## src/rtl/pcie_cpl_rx.sv

```systemverilog
// PCIe CplD receiver: captures one completion TLP and replays its payload as AXI R beats; malformed TLPs yield one SLVERR beat.
// First beat 1 cycle after acceptance; R outputs hold while r_ready_i=0; new TLPs stall (cpl_ready_o=0) until the FSM is back in IDLE.
module pcie_cpl_rx #(
    parameter int ID_W = 4
) (
    input  logic              clk,
    input  logic              rst_n,
    input  logic              cpl_valid_i,
    output logic              cpl_ready_o,
    input  logic [2:0]        cpl_fmt_i,
    input  logic [4:0]        cpl_type_i,
    input  logic [8:0]        cpl_length_i,
    input  logic [15:0]       cpl_requestID_i,
    input  logic [1023:0]     cpl_data_i,
    output logic              r_valid_o,
    input  logic              r_ready_i,
    output logic [ID_W-1:0]   r_id_o,
    output logic [31:0]       r_data_o,
    output logic [1:0]        r_resp_o,
    output logic              r_last_o,
    output logic [15:0]       cpl_cnt_o,
    output logic [7:0]        err_cnt_o
);

    typedef enum logic [1:0] {
        IDLE = 2'd0,
        BEAT = 2'd1,
        ERR  = 2'd2
    } state_t;

    typedef struct packed {
        logic [5:0]      len;
        logic [ID_W-1:0] id;
    } meta_t;

    localparam logic [2:0] FMT_CPLD  = 3'b010;
    localparam logic [4:0] TYPE_CPLD = 5'b01010;
    localparam logic [1:0] RESP_OKAY   = 2'b00;
    localparam logic [1:0] RESP_SLVERR = 2'b10;

    state_t          state_q, state_d;
    logic [4:0]      idx_q, idx_d;
    meta_t           meta_q, meta_d;
    logic [1023:0]   data_q, data_d;
    logic [15:0]     cpl_cnt_q, cpl_cnt_d;
    logic [7:0]      err_cnt_q, err_cnt_d;

    logic            well_formed;
    logic            last_beat;
    logic            accept;

    // Requester-ID bits above the AXI ID width carry no meaning here.
    generate
        if (ID_W < 16) begin : g_rid_unused
            logic unused_rid;
            assign unused_rid = ^cpl_requestID_i[15:ID_W];
        end
    endgenerate

    assign well_formed = (cpl_fmt_i == FMT_CPLD) && (cpl_type_i == TYPE_CPLD) &&
                         (cpl_length_i >= 9'd1) && (cpl_length_i <= 9'd32);

    // len_q is 1..32 in BEAT, so idx never needs to reach 32 before last.
    assign last_beat = ({1'b0, idx_q} == (meta_q.len - 6'd1));

    // Gated by rst_n so the source never sees ready during reset.
    assign cpl_ready_o = rst_n && (state_q == IDLE);
    assign accept      = cpl_valid_i && cpl_ready_o;

    assign cpl_cnt_o = cpl_cnt_q;
    assign err_cnt_o = err_cnt_q;

    always_comb begin
        state_d   = state_q;
        idx_d     = idx_q;
        meta_d    = meta_q;
        data_d    = data_q;
        cpl_cnt_d = cpl_cnt_q;
        err_cnt_d = err_cnt_q;
        r_valid_o = 1'b0;
        r_id_o    = '0;
        r_data_o  = '0;
        r_resp_o  = RESP_OKAY;
        r_last_o  = 1'b0;

        case (state_q)
            IDLE: begin
                if (accept) begin
                    data_d      = cpl_data_i;
                    meta_d.id   = cpl_requestID_i[ID_W-1:0];
                    meta_d.len  = cpl_length_i[5:0];
                    idx_d       = '0;
                    state_d     = well_formed ? BEAT : ERR;
                end
            end
            BEAT: begin
                r_valid_o = 1'b1;
                r_id_o    = meta_q.id;
                r_data_o  = data_q[{idx_q, 5'd0} +: 32];
                r_last_o  = last_beat;
                if (r_ready_i) begin
                    if (last_beat) begin
                        state_d   = IDLE;
                        idx_d     = '0;
                        cpl_cnt_d = cpl_cnt_q + 16'd1;
                    end else begin
                        idx_d = idx_q + 5'd1;
                    end
                end
            end
            ERR: begin
                r_valid_o = 1'b1;
                r_id_o    = meta_q.id;
                r_resp_o  = RESP_SLVERR;
                r_last_o  = 1'b1;
                if (r_ready_i) begin
                    state_d = IDLE;
                    if (err_cnt_q != 8'hFF) begin
                        err_cnt_d = err_cnt_q + 8'd1;
                    end
                end
            end
            default: begin
                state_d = IDLE;
            end
        endcase
    end

    always_ff @(posedge clk) begin
        if (!rst_n) begin
            state_q   <= IDLE;
            idx_q     <= '0;
            meta_q    <= '0;
            cpl_cnt_q <= '0;
            err_cnt_q <= '0;
        end else begin
            state_q   <= state_d;
            idx_q     <= idx_d;
            meta_q    <= meta_d;
            cpl_cnt_q <= cpl_cnt_d;
            err_cnt_q <= err_cnt_d;
        end
    end

    // Payload is only observed in BEAT, which is always entered through a capture.
    always_ff @(posedge clk) begin
        data_q <= data_d;
    end

endmodule

```

## config.mk

```make
export PLATFORM = ihp-sg13g2
export DESIGN_NAME = pcie_cpl_rx
export DESIGN_NICKNAME = d
export VERILOG_FILES = /design/src/rtl/pcie_cpl_rx.sv
export SDC_FILE = /design/constraint.sdc
export NUM_CORES = 1
export LEC_CHECK = 0
export ABC_AREA = 1
export BUFFER_PORTS_ARGS = -buffer_cell sg13g2_buf_2
export CORE_MARGIN = 20
export CORE_UTILIZATION = 50
export CTS_BUF_LIST = sg13g2_buf_2 sg13g2_buf_4 sg13g2_buf_8
export CTS_CLUSTER_DIAMETER = 150
export DETAILED_ROUTE_END_ITERATION = 16
export PLACE_DENSITY = 0.78
export SETUP_SLACK_MARGIN = 0.05
export SYNTH_ARGS = -nofsm -noshare
export SYNTH_HDL_FRONTEND = slang
export SYNTH_SLANG_ARGS = --single-unit
```

## constraint.sdc

```tcl
create_clock -name clk -period 3 [get_ports clk]
set_input_delay 0.3 -clock clk [delete_from_list [all_inputs] [get_ports clk]]
set_output_delay 0.3 -clock clk [all_outputs]
set_load 0.01 [all_outputs]
```

==> metrics.yaml, run 1 <==
status: "finished, violations left"
violated_checks: "max-fanout violations"
global_route_wire_length_before_repair_mm: 468
worst-slew-pin-transition_ns: 0.590
area_growth_pct: 45.3
synth.area.mux_share: 0.168
grt_antenna_before_repair: 5
post-dp-hpwl_mm: 231
postRouteAntennaNets: 0
fanout_violations: 1
synth.lib_cells_used.distinct: 35
rows: 112
grtUsageTotal: 0.198
metal3_wl_mm: 139
cap_violations: 0
seqPwrFrac: 0.583
grt_use_metal4: 0.0631
design.die.area_um2: 217000
timing.critical_path.depth: 12
rr_worst_depth: 15
grt_setup_unrepaired: "yes"
fin_worst_skew_ns: 0.0204
initial_core_utilization: 0.504
pin_count_of_the_biggest_net_entering_global_routing: 17
clock_power_share: 0.163
gp_congestion: 0.629
power.density_cell_area_nw_per_um2: 407
cp_num_buf_inv: 5
globalRoutemetal3Util: 0.281
netSwitchingFraction: 0.258
max_stage_delay_ns: 0.36
critPathArrivalTime_ns: 2.63
clock_transition_at_the_registers_of_the_reported_paths_ns: 0.03
clock_sink_count: 1065
cts.root.buffer_cell: "sg13g2_buf_8"
p_int_uw: 39800
postSynthRegisterBits: 1065
detailroute.via_count: 53245
seq_area_frac_synth: 0.574
globalRoute.totalOverflow: 0
routed_wire_length_mm: 355
layout.cells.most_common: "sg13g2_buf_2"
post_route_cells_drive_above_1_share: 0.186
synthCells: 4660
design.final.nets: 9306
detail_route.drc_violations: 0
routed_wire_length_per_instance_um: 43.0
slew_margin_rel: 0.765
report.final.setup_viol: 0
htree_levels: 5
detailedRoute.firstPassIterationCount: 5
setup.worst_path.start_class: "register"
chipHeight_um: 466
tritoncts: "built"
power_frac_comb: 0.254
crit_path_cell_trace: "buf_4, nor2_2, buf_8, buf_4, buf_8, a22oi_1, o21ai_1, nor2_1, o21ai_1, nand3_1, and3_2, buf_2"
max_clock_freq_mhz: 341
power.leakage_uw: 4.33
final-max-slew-violation-count: 0
syn-mean-instance-area_um2: 19.5
synth_largest_type_area_fraction: 0.574
summed_instance_area_of_the_synthesized_netlist_um2: 90800
critical-path-top-delay-family: "simple AND/OR/NAND/NOR gates"
synth_comb_area_leader: "multiplexers"
io_pins: 1126
die-width_um: 466
synthTopCellsByArea: "sg13g2_dfrbpq_1, sg13g2_mux2_1, sg13g2_a21oi_1, sg13g2_nand3_1, sg13g2_o21ai_1"
routedLengthmetal2_mm: 163
crit_slowest_cell: "sg13g2_o21ai_1"
report.final.hold_viol_count: 0
yosys_warnings: 1
tapcell_count: 0
final_util: 0.732
core-area_um2: 180000
detail_route.iter0.violations: 5778
timing.critical_path.to_type: "primary output"
clk_path_buf_depth: 4
place.port_buffers: 1112
parity_gate_share_of_the_synthesized_area_counting_xor_and_xnor_cells: 0.000639
vias_in_the_first_global_route: 50615
gr-max-usage-layer: "Metal2"
global_route.usage.metal2: 0.471
synth_compound_area_frac: 0.100
net_switching_uw: 13800
yosys.area_share.simple: 0.105
worstPathMaxFanout: 8
vias_per_cell: 6.45
timing.hold.worst_path_depth: 3
num-fill-cells: 6802
fin_crit_ns: 2.93
insertion_delay_ns: 0.48
fin_crit_sh: 0.977
timing.hold.worst.class: "input pin to register"
metal4WireLength_mm: 52.7
timing.setup.tns_ns: 0
mostFrequentLayoutCells: "sg13g2_buf_2, sg13g2_tiehi, sg13g2_dfrbpq_1"
vdd_ir_drop_max_uv: 9390
kind_of_critical_path: "register to primary output"
cts_made_buffers: 183
worstPathRequired_ns: 2.70
synth_top_area_cell: "sg13g2_dfrbpq_1"
[final timing paths]
kind,from,end,slack [ns]
worst max register to register,idx_q[2]$_SDFFE_PN0P_,cpl_cnt_o[14]$_SDFFE_PN0P_,0.65
worst max-delay path,idx_q[1]$_SDFFE_PN0P_,r_data_o[4],0.07
worst min-delay path,cpl_data_i[397],data_q[397]$_DFFE_PP_,0.07
worst min register to register,data_q[906]$_DFFE_PP_,data_q[906]$_DFFE_PP_,0.29
[synthesized netlist by cell type]
master           number
sg13g2_dfrbpq_1    1065
sg13g2_mux2_1       843
sg13g2_a21oi_1      523
sg13g2_nor2_1       357
sg13g2_nand3_1      323
sg13g2_o21ai_1      318
sg13g2_inv_1        272
sg13g2_buf_2        203
sg13g2_nand2_1      181
sg13g2_buf_1        151
sg13g2_nand2b_1     133
sg13g2_a22oi_1       76
sg13g2_nor3_1        38
sg13g2_a221oi_1      27
sg13g2_nor2b_1       27
sg13g2_a21o_1        22
sg13g2_nor4_1        19
sg13g2_and2_1        18
sg13g2_nand4_1       14
sg13g2_buf_4          8
sg13g2_and3_1         6
sg13g2_nand2_2        5
sg13g2_nor2_2         5
sg13g2_nand3b_1       4
sg13g2_nor3_2         4
sg13g2_buf_8          3
sg13g2_nor2b_2        3
sg13g2_xnor2_1        3
sg13g2_inv_2          2
sg13g2_or3_1          2
sg13g2_and2_2         1
sg13g2_nand2b_2       1
sg13g2_tiehi          1
sg13g2_tielo          1
sg13g2_xor2_1         1
[through the flow]
stage | cell area (µm²) | std cells | worst slack [ns] | hold slack [ns] | power (µW)
6_report | 132000 | 8254 | 0.0696 | 0.0726 | 53700
4_1_cts | 131000 | 8191 | 0.0309 | 0.00000983 | 51500
3_5_place_dp | 110000 | 7030 | 0.169 | 0.283 | 42300
2_1_floorplan | 98600 | 5724 | 1.49 | 0.269 | 37800
5_1_grt | 132000 | 8254 | -0.0352 | 0.000650 | 55200
3_3_place_gp | 110000 | 7029 | 0.193 | 0.279 | 41800
[power by group through the flow]
stage          Clock (µW)  Combinational [µW]  Sequential, µW
6_report             8750               13600           31300
5_1_grt              9120               14500           31600
4_1_cts              8350               12400           30700
3_5_place_dp            0               11400           30900
3_3_place_gp            0               11100           30700
2_1_floorplan           0                7970           29900
[cell type report]
type,count,area [µm²],share of cell area
Inverter,274,1540,0.0116
Tie cell,1066,7740,0.0586
Clock buffer,189,4460,0.0338
Antenna cell,3,16.3,0.000124
Multi-Input combinational cell,2954,34100,0.259
Timing Repair Buffer,2701,31900,0.241
Sequential cell,1065,52200,0.395
Clock inverter,2,23.6,0.000179
[worst register-to-register path: stages (launching register included)]
cell and delay, ns:
sg13g2_dfrbpq_2 0.26, sg13g2_inv_8 0.08, sg13g2_buf_1 0.11, sg13g2_buf_1 0.09
sg13g2_buf_1 0.14, sg13g2_buf_1 0.18, sg13g2_nand2_1 0.07, sg13g2_nand2_1 0.06
sg13g2_nor2b_1 0.09, sg13g2_nand2_2 0.07, sg13g2_nor3_2 0.33, sg13g2_nand3_1 0.26
sg13g2_nor3_2 0.20, sg13g2_and2_2 0.18, sg13g2_nor2_2 0.05, sg13g2_nor2_2 0.05
[flip-flops by register name, summed over array words and instances, names as in the netlist]
signal     cells
data_q      1024
err_cnt_o      8
meta_q        10
idx_q          5
cpl_cnt_o     16
state_q        2
[metal layers]
metal	up-vias	share of wire
Metal1	23082	-
Metal2	25403	0.46
Metal3	4619	0.39
Metal4	141	0.15
Metal5	-	0.0033
[kinds of logic after synthesis]
logic type,Yosys count
xor gates and xnor gates,4
and+or+nand+nor,1141
DFF,1065
other,2
buffers and inverters,639
AOI/OAI and AO/OA,966
muxes,843
[repair_timing]
action	4_1_cts	5_1_grt
setup endpoints to repair	30	32
hold buffers	970	52
gates cloned	0	0
gates resized for setup	55	119
pin swaps	21	37
endpoints found under the hold margin	970	52
setup buffers	0	8
Power figures use the tool's default switching activity.
==> run 2, diff against run 1 <==
--- a/config.mk
+++ b/config.mk
@@ -13,6 +13,7 @@
 export CTS_CLUSTER_DIAMETER = 150
 export DETAILED_ROUTE_END_ITERATION = 16
 export PLACE_DENSITY = 0.78
+export REMOVE_ABC_BUFFERS = 1
 export SETUP_SLACK_MARGIN = 0.05
 export SYNTH_ARGS = -nofsm -noshare
 export SYNTH_HDL_FRONTEND = slang
==> run 2 against run 1 <==
Effect of this change: the flow still finishes with violations (max-fanout violations); clock-buffer cell count unchanged; critical path depth did not move; sequential power hardly changed; utilization is 0.76 points lower; via count down 1.6%; sequential share of layout area grew 0.41 points; die area unchanged; register-to-register slack improved by 0.03 ns; largest cell class unchanged; highest routed layer unchanged.
==> metrics.yaml, run 2 (same netlist as run 1, synthesis figures left out) <==
tritoncts: "built"
detailroute.via_count: 52405  # -1.6%
fin_crit_ns: 2.76  # -0.169 ns
pin_count_of_the_biggest_net_entering_global_routing: 17  # unchanged
detail_route.iter0.violations: 5221  # -9.6%
io_pins: 1126  # unchanged
grt_setup_unrepaired: "yes"
vdd_ir_drop_max_uv: 8450  # -10%
setup.worst_path.start_class: "register"
largest_register_ff_count: 1024  # unchanged
fin_worst_skew_ns: 0.0227  # +0.00224 ns
timing.setup.tns_ns: 0  # unchanged
top_register: "data_q"
area_growth_pct: 43.8
globalRoute.totalOverflow: 0  # unchanged
cts_made_buffers: 183  # unchanged
vias_in_the_first_global_route: 50176  # -0.87%
cap_violations: 0  # unchanged
mostFrequentLayoutCells: "sg13g2_buf_2, sg13g2_dfrbpq_1, sg13g2_tiehi"
kind_of_critical_path: "register to primary output"
postRouteAntennaNets: 0  # unchanged
tapcell_count: 0  # unchanged
report.final.setup_viol: 0  # unchanged
fin_crit_sh: 0.921  # -0.0562
clock_transition_at_the_registers_of_the_reported_paths_ns: 0.03  # about the same
routed_wire_length_per_instance_um: 40.0  # -7.0%
num-fill-cells: 6839  # +0.54%
power.density_cell_area_nw_per_um2: 401  # -1.3%
global_route_wire_length_before_repair_mm: 439  # -6.2%
fanout_violations: 1  # unchanged
timing.hold.worst.class: "input pin to register"
final-max-slew-violation-count: 0  # unchanged
total_power_consumption_uw: 52400  # -2.3%
cp-startpoint: "idx_q[0]$_SDFFE_PN0P_"
worstPathRequired_ns: 2.70  # about the same
power.leakage_uw: 4.38  # +1.3%
critPathArrivalTime_ns: 2.46  # -0.17 ns
crit_slowest_cell: "sg13g2_dfrbpq_1"
slew_margin_rel: 0.783  # +0.0179
design.final.nets: 9264  # -0.45%
worstPathMaxFanout: 8  # unchanged
worst-slew-pin-transition_ns: 0.545  # -0.0448 ns
r2r_setup_slack_ns: 0.68  # +0.03 ns
setup.worst_path.end: "r_data_o[9]"
grtUsageTotal: 0.182  # -0.0158
final.setup.worst_slack_ns: 0.238  # +0.169 ns
rr_worst_depth: 9  # -6
crit_path_cell_trace: "inv_2, buf_4, buf_1, buf_1, buf_1, a21oi_1, o21ai_1, nand3_1, nand3_1, nand3_1, a21oi_1, buf_2"
routed_wire_length_mm: 329  # -7.5%
cp_num_buf_inv: 6  # +1
layout.cells.most_common: "sg13g2_buf_2"
post-dp-hpwl_mm: 208  # -9.8%
report.final.hold_viol_count: 0  # unchanged
insertion_delay_ns: 0.48  # about the same
design.die.area_um2: 217000  # unchanged
htree_levels: 5  # unchanged
max_stage_delay_ns: 0.27  # -0.09 ns
r2r-start: "state_q[0]$_SDFFE_PN0P_"
rows: 112  # unchanged
place.port_buffers: 1112  # unchanged
violated_checks: "max-fanout violations"
seqCellArea_um2: 52200  # about the same
timing.critical_path.to_type: "primary output"
die-width_um: 466  # unchanged
vias_per_cell: 6.38  # -1.1%
cts.root.buffer_cell: "sg13g2_buf_8"
place_ws_ns: 0.196  # +0.0274 ns
r2r_end: "data_q[403]$_DFFE_PP_"
multiInputGateArea_um2: 34000  # -0.28%
clk_path_buf_depth: 4  # unchanged
grt_antenna_before_repair: 7  # +2
status: "finished, violations left"
post_route_cells_drive_above_1_share: 0.170  # -0.0161
clock_sink_count: 1065  # unchanged
gp_congestion: 0.643  # +2.2%
timing.critical_path.depth: 12  # unchanged
detailedRoute.firstPassIterationCount: 5  # unchanged
final_util: 0.724  # -0.00758
initial_core_utilization: 0.504  # unchanged
chipHeight_um: 466  # unchanged
max_clock_freq_mhz: 362  # +6.1%
critical-path-top-delay-family: "buffers and inverters"
core-area_um2: 180000  # unchanged
detail_route.drc_violations: 0  # unchanged
run 2: changes by cell type in the layout (fill, tap and decap cells not counted), sizes merged:
| cell | before | now |
|---|---|---|
| dlygate4sd3 | 1022 | 999 |
| antennanp | 3 | 4 |
| buf | 1868 | 1849 |
run 2: worst register-to-register path: cells and delay by family (launching register included):
kind	cells	stage delay [ns]
and+or+nand+nor	3	0.98
DFF	1	0.23
buffers and inverters	5	0.91
AOI/OAI and AO/OA	1	0.07
run 2: worst min-delay path by stage:
stage | startpoint | endpoint | slack [ns] | cells after the start
final | cpl_data_i[102] | data_q[102]$_DFFE_PP_ | 0.07 | 3
after global routing | cpl_data_i[631] | data_q[631]$_DFFE_PP_ | -0.0005 | 3
after CTS | cpl_data_i[898] | data_q[898]$_DFFE_PP_ | 0.0002 | 2
after detailed placement | data_q[850]$_DFFE_PP_ | data_q[850]$_DFFE_PP_ | 0.28 | 2
after global placement | data_q[717]$_DFFE_PP_ | data_q[717]$_DFFE_PP_ | 0.28 | 2
after floorplan | data_q[649]$_DFFE_PP_ | data_q[649]$_DFFE_PP_ | 0.27 | 2
run 2: power breakdown:
group | switching, µW | internal, µW
registers | 2750 | 28400
logic | 6070 | 6540
clock network | 4020 | 4660
run 2: cell type report:
class                      instances  share of cell area
antenna                            4            0.000167
clock buffer                     189              0.0341
clock inverter                     2            0.000181
inverter                         274              0.0115
multi-input combinational       2954               0.261
sequential                      1065               0.400
tie                             1066              0.0592
timing repair buffer            2659               0.235
run 2: stage by stage:
step	instances	cell area (µm²)	hold slack [ns]
CTS	8160	130000	0.000243
global placement	7016	110000	0.280
finish	8213	131000	0.0734
floorplan	5359	95400	0.269
detailed placement	7016	110000	0.284
global route	8213	131000	-0.000528
run 2: timing repair:
item	CTS	global route
hold endpoints to repair	951	48
pin swaps	1	1
hold buffers	951	48
endpoints found under the setup margin	24	28
gates resized for setup	7	26
setup buffers	2	1
run 2: metal layers:
layer | GRT usage | vias up | wire length [µm]
Metal1 | - | 22996 | -
Metal2 | 0.445 | 25027 | 155000
Metal3 | 0.260 | 4214 | 129000
Metal4 | 0.0439 | 168 | 43500
Metal5 | 0.00179 | - | 1580
==> run 3, diff against run 2 <==
--- a/config.mk
+++ b/config.mk
@@ -7,14 +7,15 @@
 export LEC_CHECK = 0
 export ABC_AREA = 1
 export BUFFER_PORTS_ARGS = -buffer_cell sg13g2_buf_2
-export CORE_MARGIN = 20
+export CORE_MARGIN = 24
 export CORE_UTILIZATION = 50
 export CTS_BUF_LIST = sg13g2_buf_2 sg13g2_buf_4 sg13g2_buf_8
 export CTS_CLUSTER_DIAMETER = 150
 export DETAILED_ROUTE_END_ITERATION = 16
-export PLACE_DENSITY = 0.78
+export PLACE_DENSITY = 0.85
 export REMOVE_ABC_BUFFERS = 1
 export SETUP_SLACK_MARGIN = 0.05
 export SYNTH_ARGS = -nofsm -noshare
 export SYNTH_HDL_FRONTEND = slang
 export SYNTH_SLANG_ARGS = --single-unit
+export TNS_END_PERCENT = 50
==> run 3 against run 2 <==
Effect of this change: the flow still finishes with violations (max-fanout violations); largest power group unchanged; highest routed layer unchanged; cell area barely moved; wire length rose by 13%; utilization barely moved.
==> metrics.yaml, run 3 (same netlist as run 1, synthesis figures left out) <==
die-width_um: 474  # +1.7%
global_route_wire_length_before_repair_mm: 482  # +9.8%
report.final.hold_viol_count: 0  # unchanged
net_switching_uw: 14200  # +10%
power.leakage_uw: 4.45  # +1.6%
globalRoute.totalOverflow: 0  # unchanged
insertion_delay_ns: 0.47  # about the same
rr_worst_depth: 13  # +4
cpMostUsedCell: "sg13g2_buf_1"
slew_margin_rel: 0.792  # +0.00930
crit_slowest_cell: "sg13g2_dfrbpq_2"
htree_levels: 5  # unchanged
place_ws_ns: 0.314  # +0.118 ns
io_pins: 1126  # unchanged
vias_in_the_first_global_route: 52095  # +3.8%
design.final.nets: 9246  # -0.19%
timing.hold.worst.class: "input pin to register"
place.port_buffers: 1112  # unchanged
clock_transition_at_the_registers_of_the_reported_paths_ns: 0.03  # about the same
report.final.setup_viol: 0  # unchanged
cts_made_buffers: 183  # unchanged
max_stage_delay_ns: 0.26  # about the same
pin_count_of_the_biggest_net_entering_global_routing: 17  # unchanged
cap_violations: 0  # unchanged
cp_num_buf_inv: 6  # unchanged
detail_route.iter0.violations: 7418  # +42%
detail_route.drc_violations: 0  # unchanged
critical-path-top-delay-family: "buffers and inverters"
clock_power_share: 0.166  # about the same
fin_worst_hold_slack_ns: 0.0654  # -0.00801 ns
timing.hold.worst_path_depth: 2  # -1
max_clock_freq_mhz: 348  # -3.9%
design.die.area_um2: 225000  # +3.5%
cts.root.buffer_cell: "sg13g2_buf_8"
initial_core_utilization: 0.504  # unchanged
p_int_uw: 39600  # about the same
power_frac_comb: 0.248  # +0.007
routed_wire_length_per_instance_um: 45.3  # +13%
fin_crit_sh: 0.958  # +0.0370
final-max-slew-violation-count: 0  # unchanged
status: "finished, violations left"
core-area_um2: 180000  # unchanged
worstPathRequired_ns: 2.70  # about the same
clock_sink_count: 1065  # unchanged
clk_path_buf_depth: 4  # unchanged
tapcell_count: 0  # unchanged
grt_antenna_before_repair: 3  # -4
fin_worst_skew_ns: 0.0220  # -0.000699 ns
fanout_violations: 1  # unchanged
timing.critical_path.depth: 13  # +1
largest_register_ff_count: 1024  # unchanged
worst-slew-pin-transition_ns: 0.521  # -0.0233 ns
detailroute.via_count: 56436  # +7.7%
timing.setup.tns_ns: 0  # unchanged
violated_checks: "max-fanout violations"
kind_of_critical_path: "register to primary output"
area_growth_pct: 43.7  # about the same
mostFrequentLayoutCells: "sg13g2_buf_2, sg13g2_tiehi, sg13g2_dfrbpq_1"
post_route_cells_drive_above_1_share: 0.174  # +0.00404
setup.worst_path.start_class: "register"
worstPathMaxFanout: 8  # unchanged
netSwitchingFraction: 0.264  # +0.0187
crit_path_cell_trace: "buf_2, buf_1, buf_1, buf_1, buf_1, nor2b_1, a21oi_1, nand2b_1, o21ai_1, nand2b_1, a221oi_1, nor2_1, buf_2"
timing.critical_path.to_type: "primary output"
rows: 112  # unchanged
chipHeight_um: 474  # +1.7%
tritoncts: "built"
vdd_ir_drop_max_uv: 7010  # -17%
layout.cells.most_common: "sg13g2_buf_2"
critPathArrivalTime_ns: 2.57  # +0.11 ns
final.setup.worst_slack_ns: 0.127  # -0.111 ns
vias_per_cell: 6.89  # +7.9%
detailedRoute.firstPassIterationCount: 5  # unchanged
routed_wire_length_mm: 372  # +13%
post-dp-hpwl_mm: 213  # +2.6%
grtUsageTotal: 0.196  # +0.0135
gp_congestion: 0.632  # -1.6%
seqPwrFrac: 0.586  # -0.008
fin_crit_ns: 2.87  # +0.111 ns
postRouteAntennaNets: 0  # unchanged
grt_setup_unrepaired: "yes"
top_register: "data_q"
power.density_cell_area_nw_per_um2: 412  # +2.6%
## run 3: area by class of cell
class                   count  area [µm²]
repair buffers           2641       30600
clock inverters             2        23.6
multi-input cells        2954       34000
flip-flops and latches   1065       52200
diodes                      4        21.8
fillers                  6496       49700
tie cells                1066        7740
inverters                 274        1500
clock buffers             189        4460
## run 3: timing repair
item	4_1_cts	5_1_grt
resized for setup	11	32
hold buffers	950	44
pin swaps	0	3
setup buffers	0	1
endpoints found under the setup margin	26	31
endpoints found under the hold margin	951	44
## run 3: worst paths after layout
check	start	end	slack, ns
hold / removal	cpl_data_i[614]	data_q[614]$_DFFE_PP_	0.07
hold reg to reg	data_q[388]$_DFFE_PP_	data_q[388]$_DFFE_PP_	0.29
setup / recovery	idx_q[2]$_SDFFE_PN0P_	r_data_o[18]	0.13
setup reg to reg	idx_q[0]$_SDFFE_PN0P_	cpl_cnt_o[14]$_SDFFE_PN0P_	0.74
## run 3: power groups by stage
stage                     clock network, µW  logic [µW]  registers, µW
after floorplan                           0        8910          23200
after global routing                   9260       14100          31800
after global placement                    0       10300          30600
after detailed placement                  0       10700          30900
after CTS                              8330       11700          30700
final                                  8920       13400          31500
## run 3: per-stage QoR
step                      cell area (µm²)  cells  utilization  power (µW)
final                              131000   8195        0.724       53800
after global routing               131000   8194        0.724       55100
after CTS                          130000   8146        0.720       50700
after detailed placement           110000   7005        0.609       41600
after global placement             110000   7005        0.609       40900
after floorplan                     95400   5359            -       32200
## run 3: per-layer routing
layer	track usage	wire, µm	vias up
Metal1	-	-	22948
Metal2	0.483	166000	26894
Metal3	0.257	134000	6216
Metal4	0.0691	68400	378
Metal5	0.00166	3080	-
## run 3: worst reg2reg max path: stages, from the launching register on
cell and delay [ns]:
sg13g2_dfrbpq_1 0.29, sg13g2_inv_2 0.18, sg13g2_buf_8 0.15, sg13g2_nor2_1 0.07, sg13g2_nand2_1 0.06, sg13g2_nand2_1 0.04
sg13g2_nor2b_1 0.12, sg13g2_nand2_2 0.08, sg13g2_nor3_2 0.42, sg13g2_nand3_1 0.31, sg13g2_nor3_2 0.20, sg13g2_and2_2 0.17
sg13g2_nor2_2 0.04, sg13g2_nor2_2 0.04
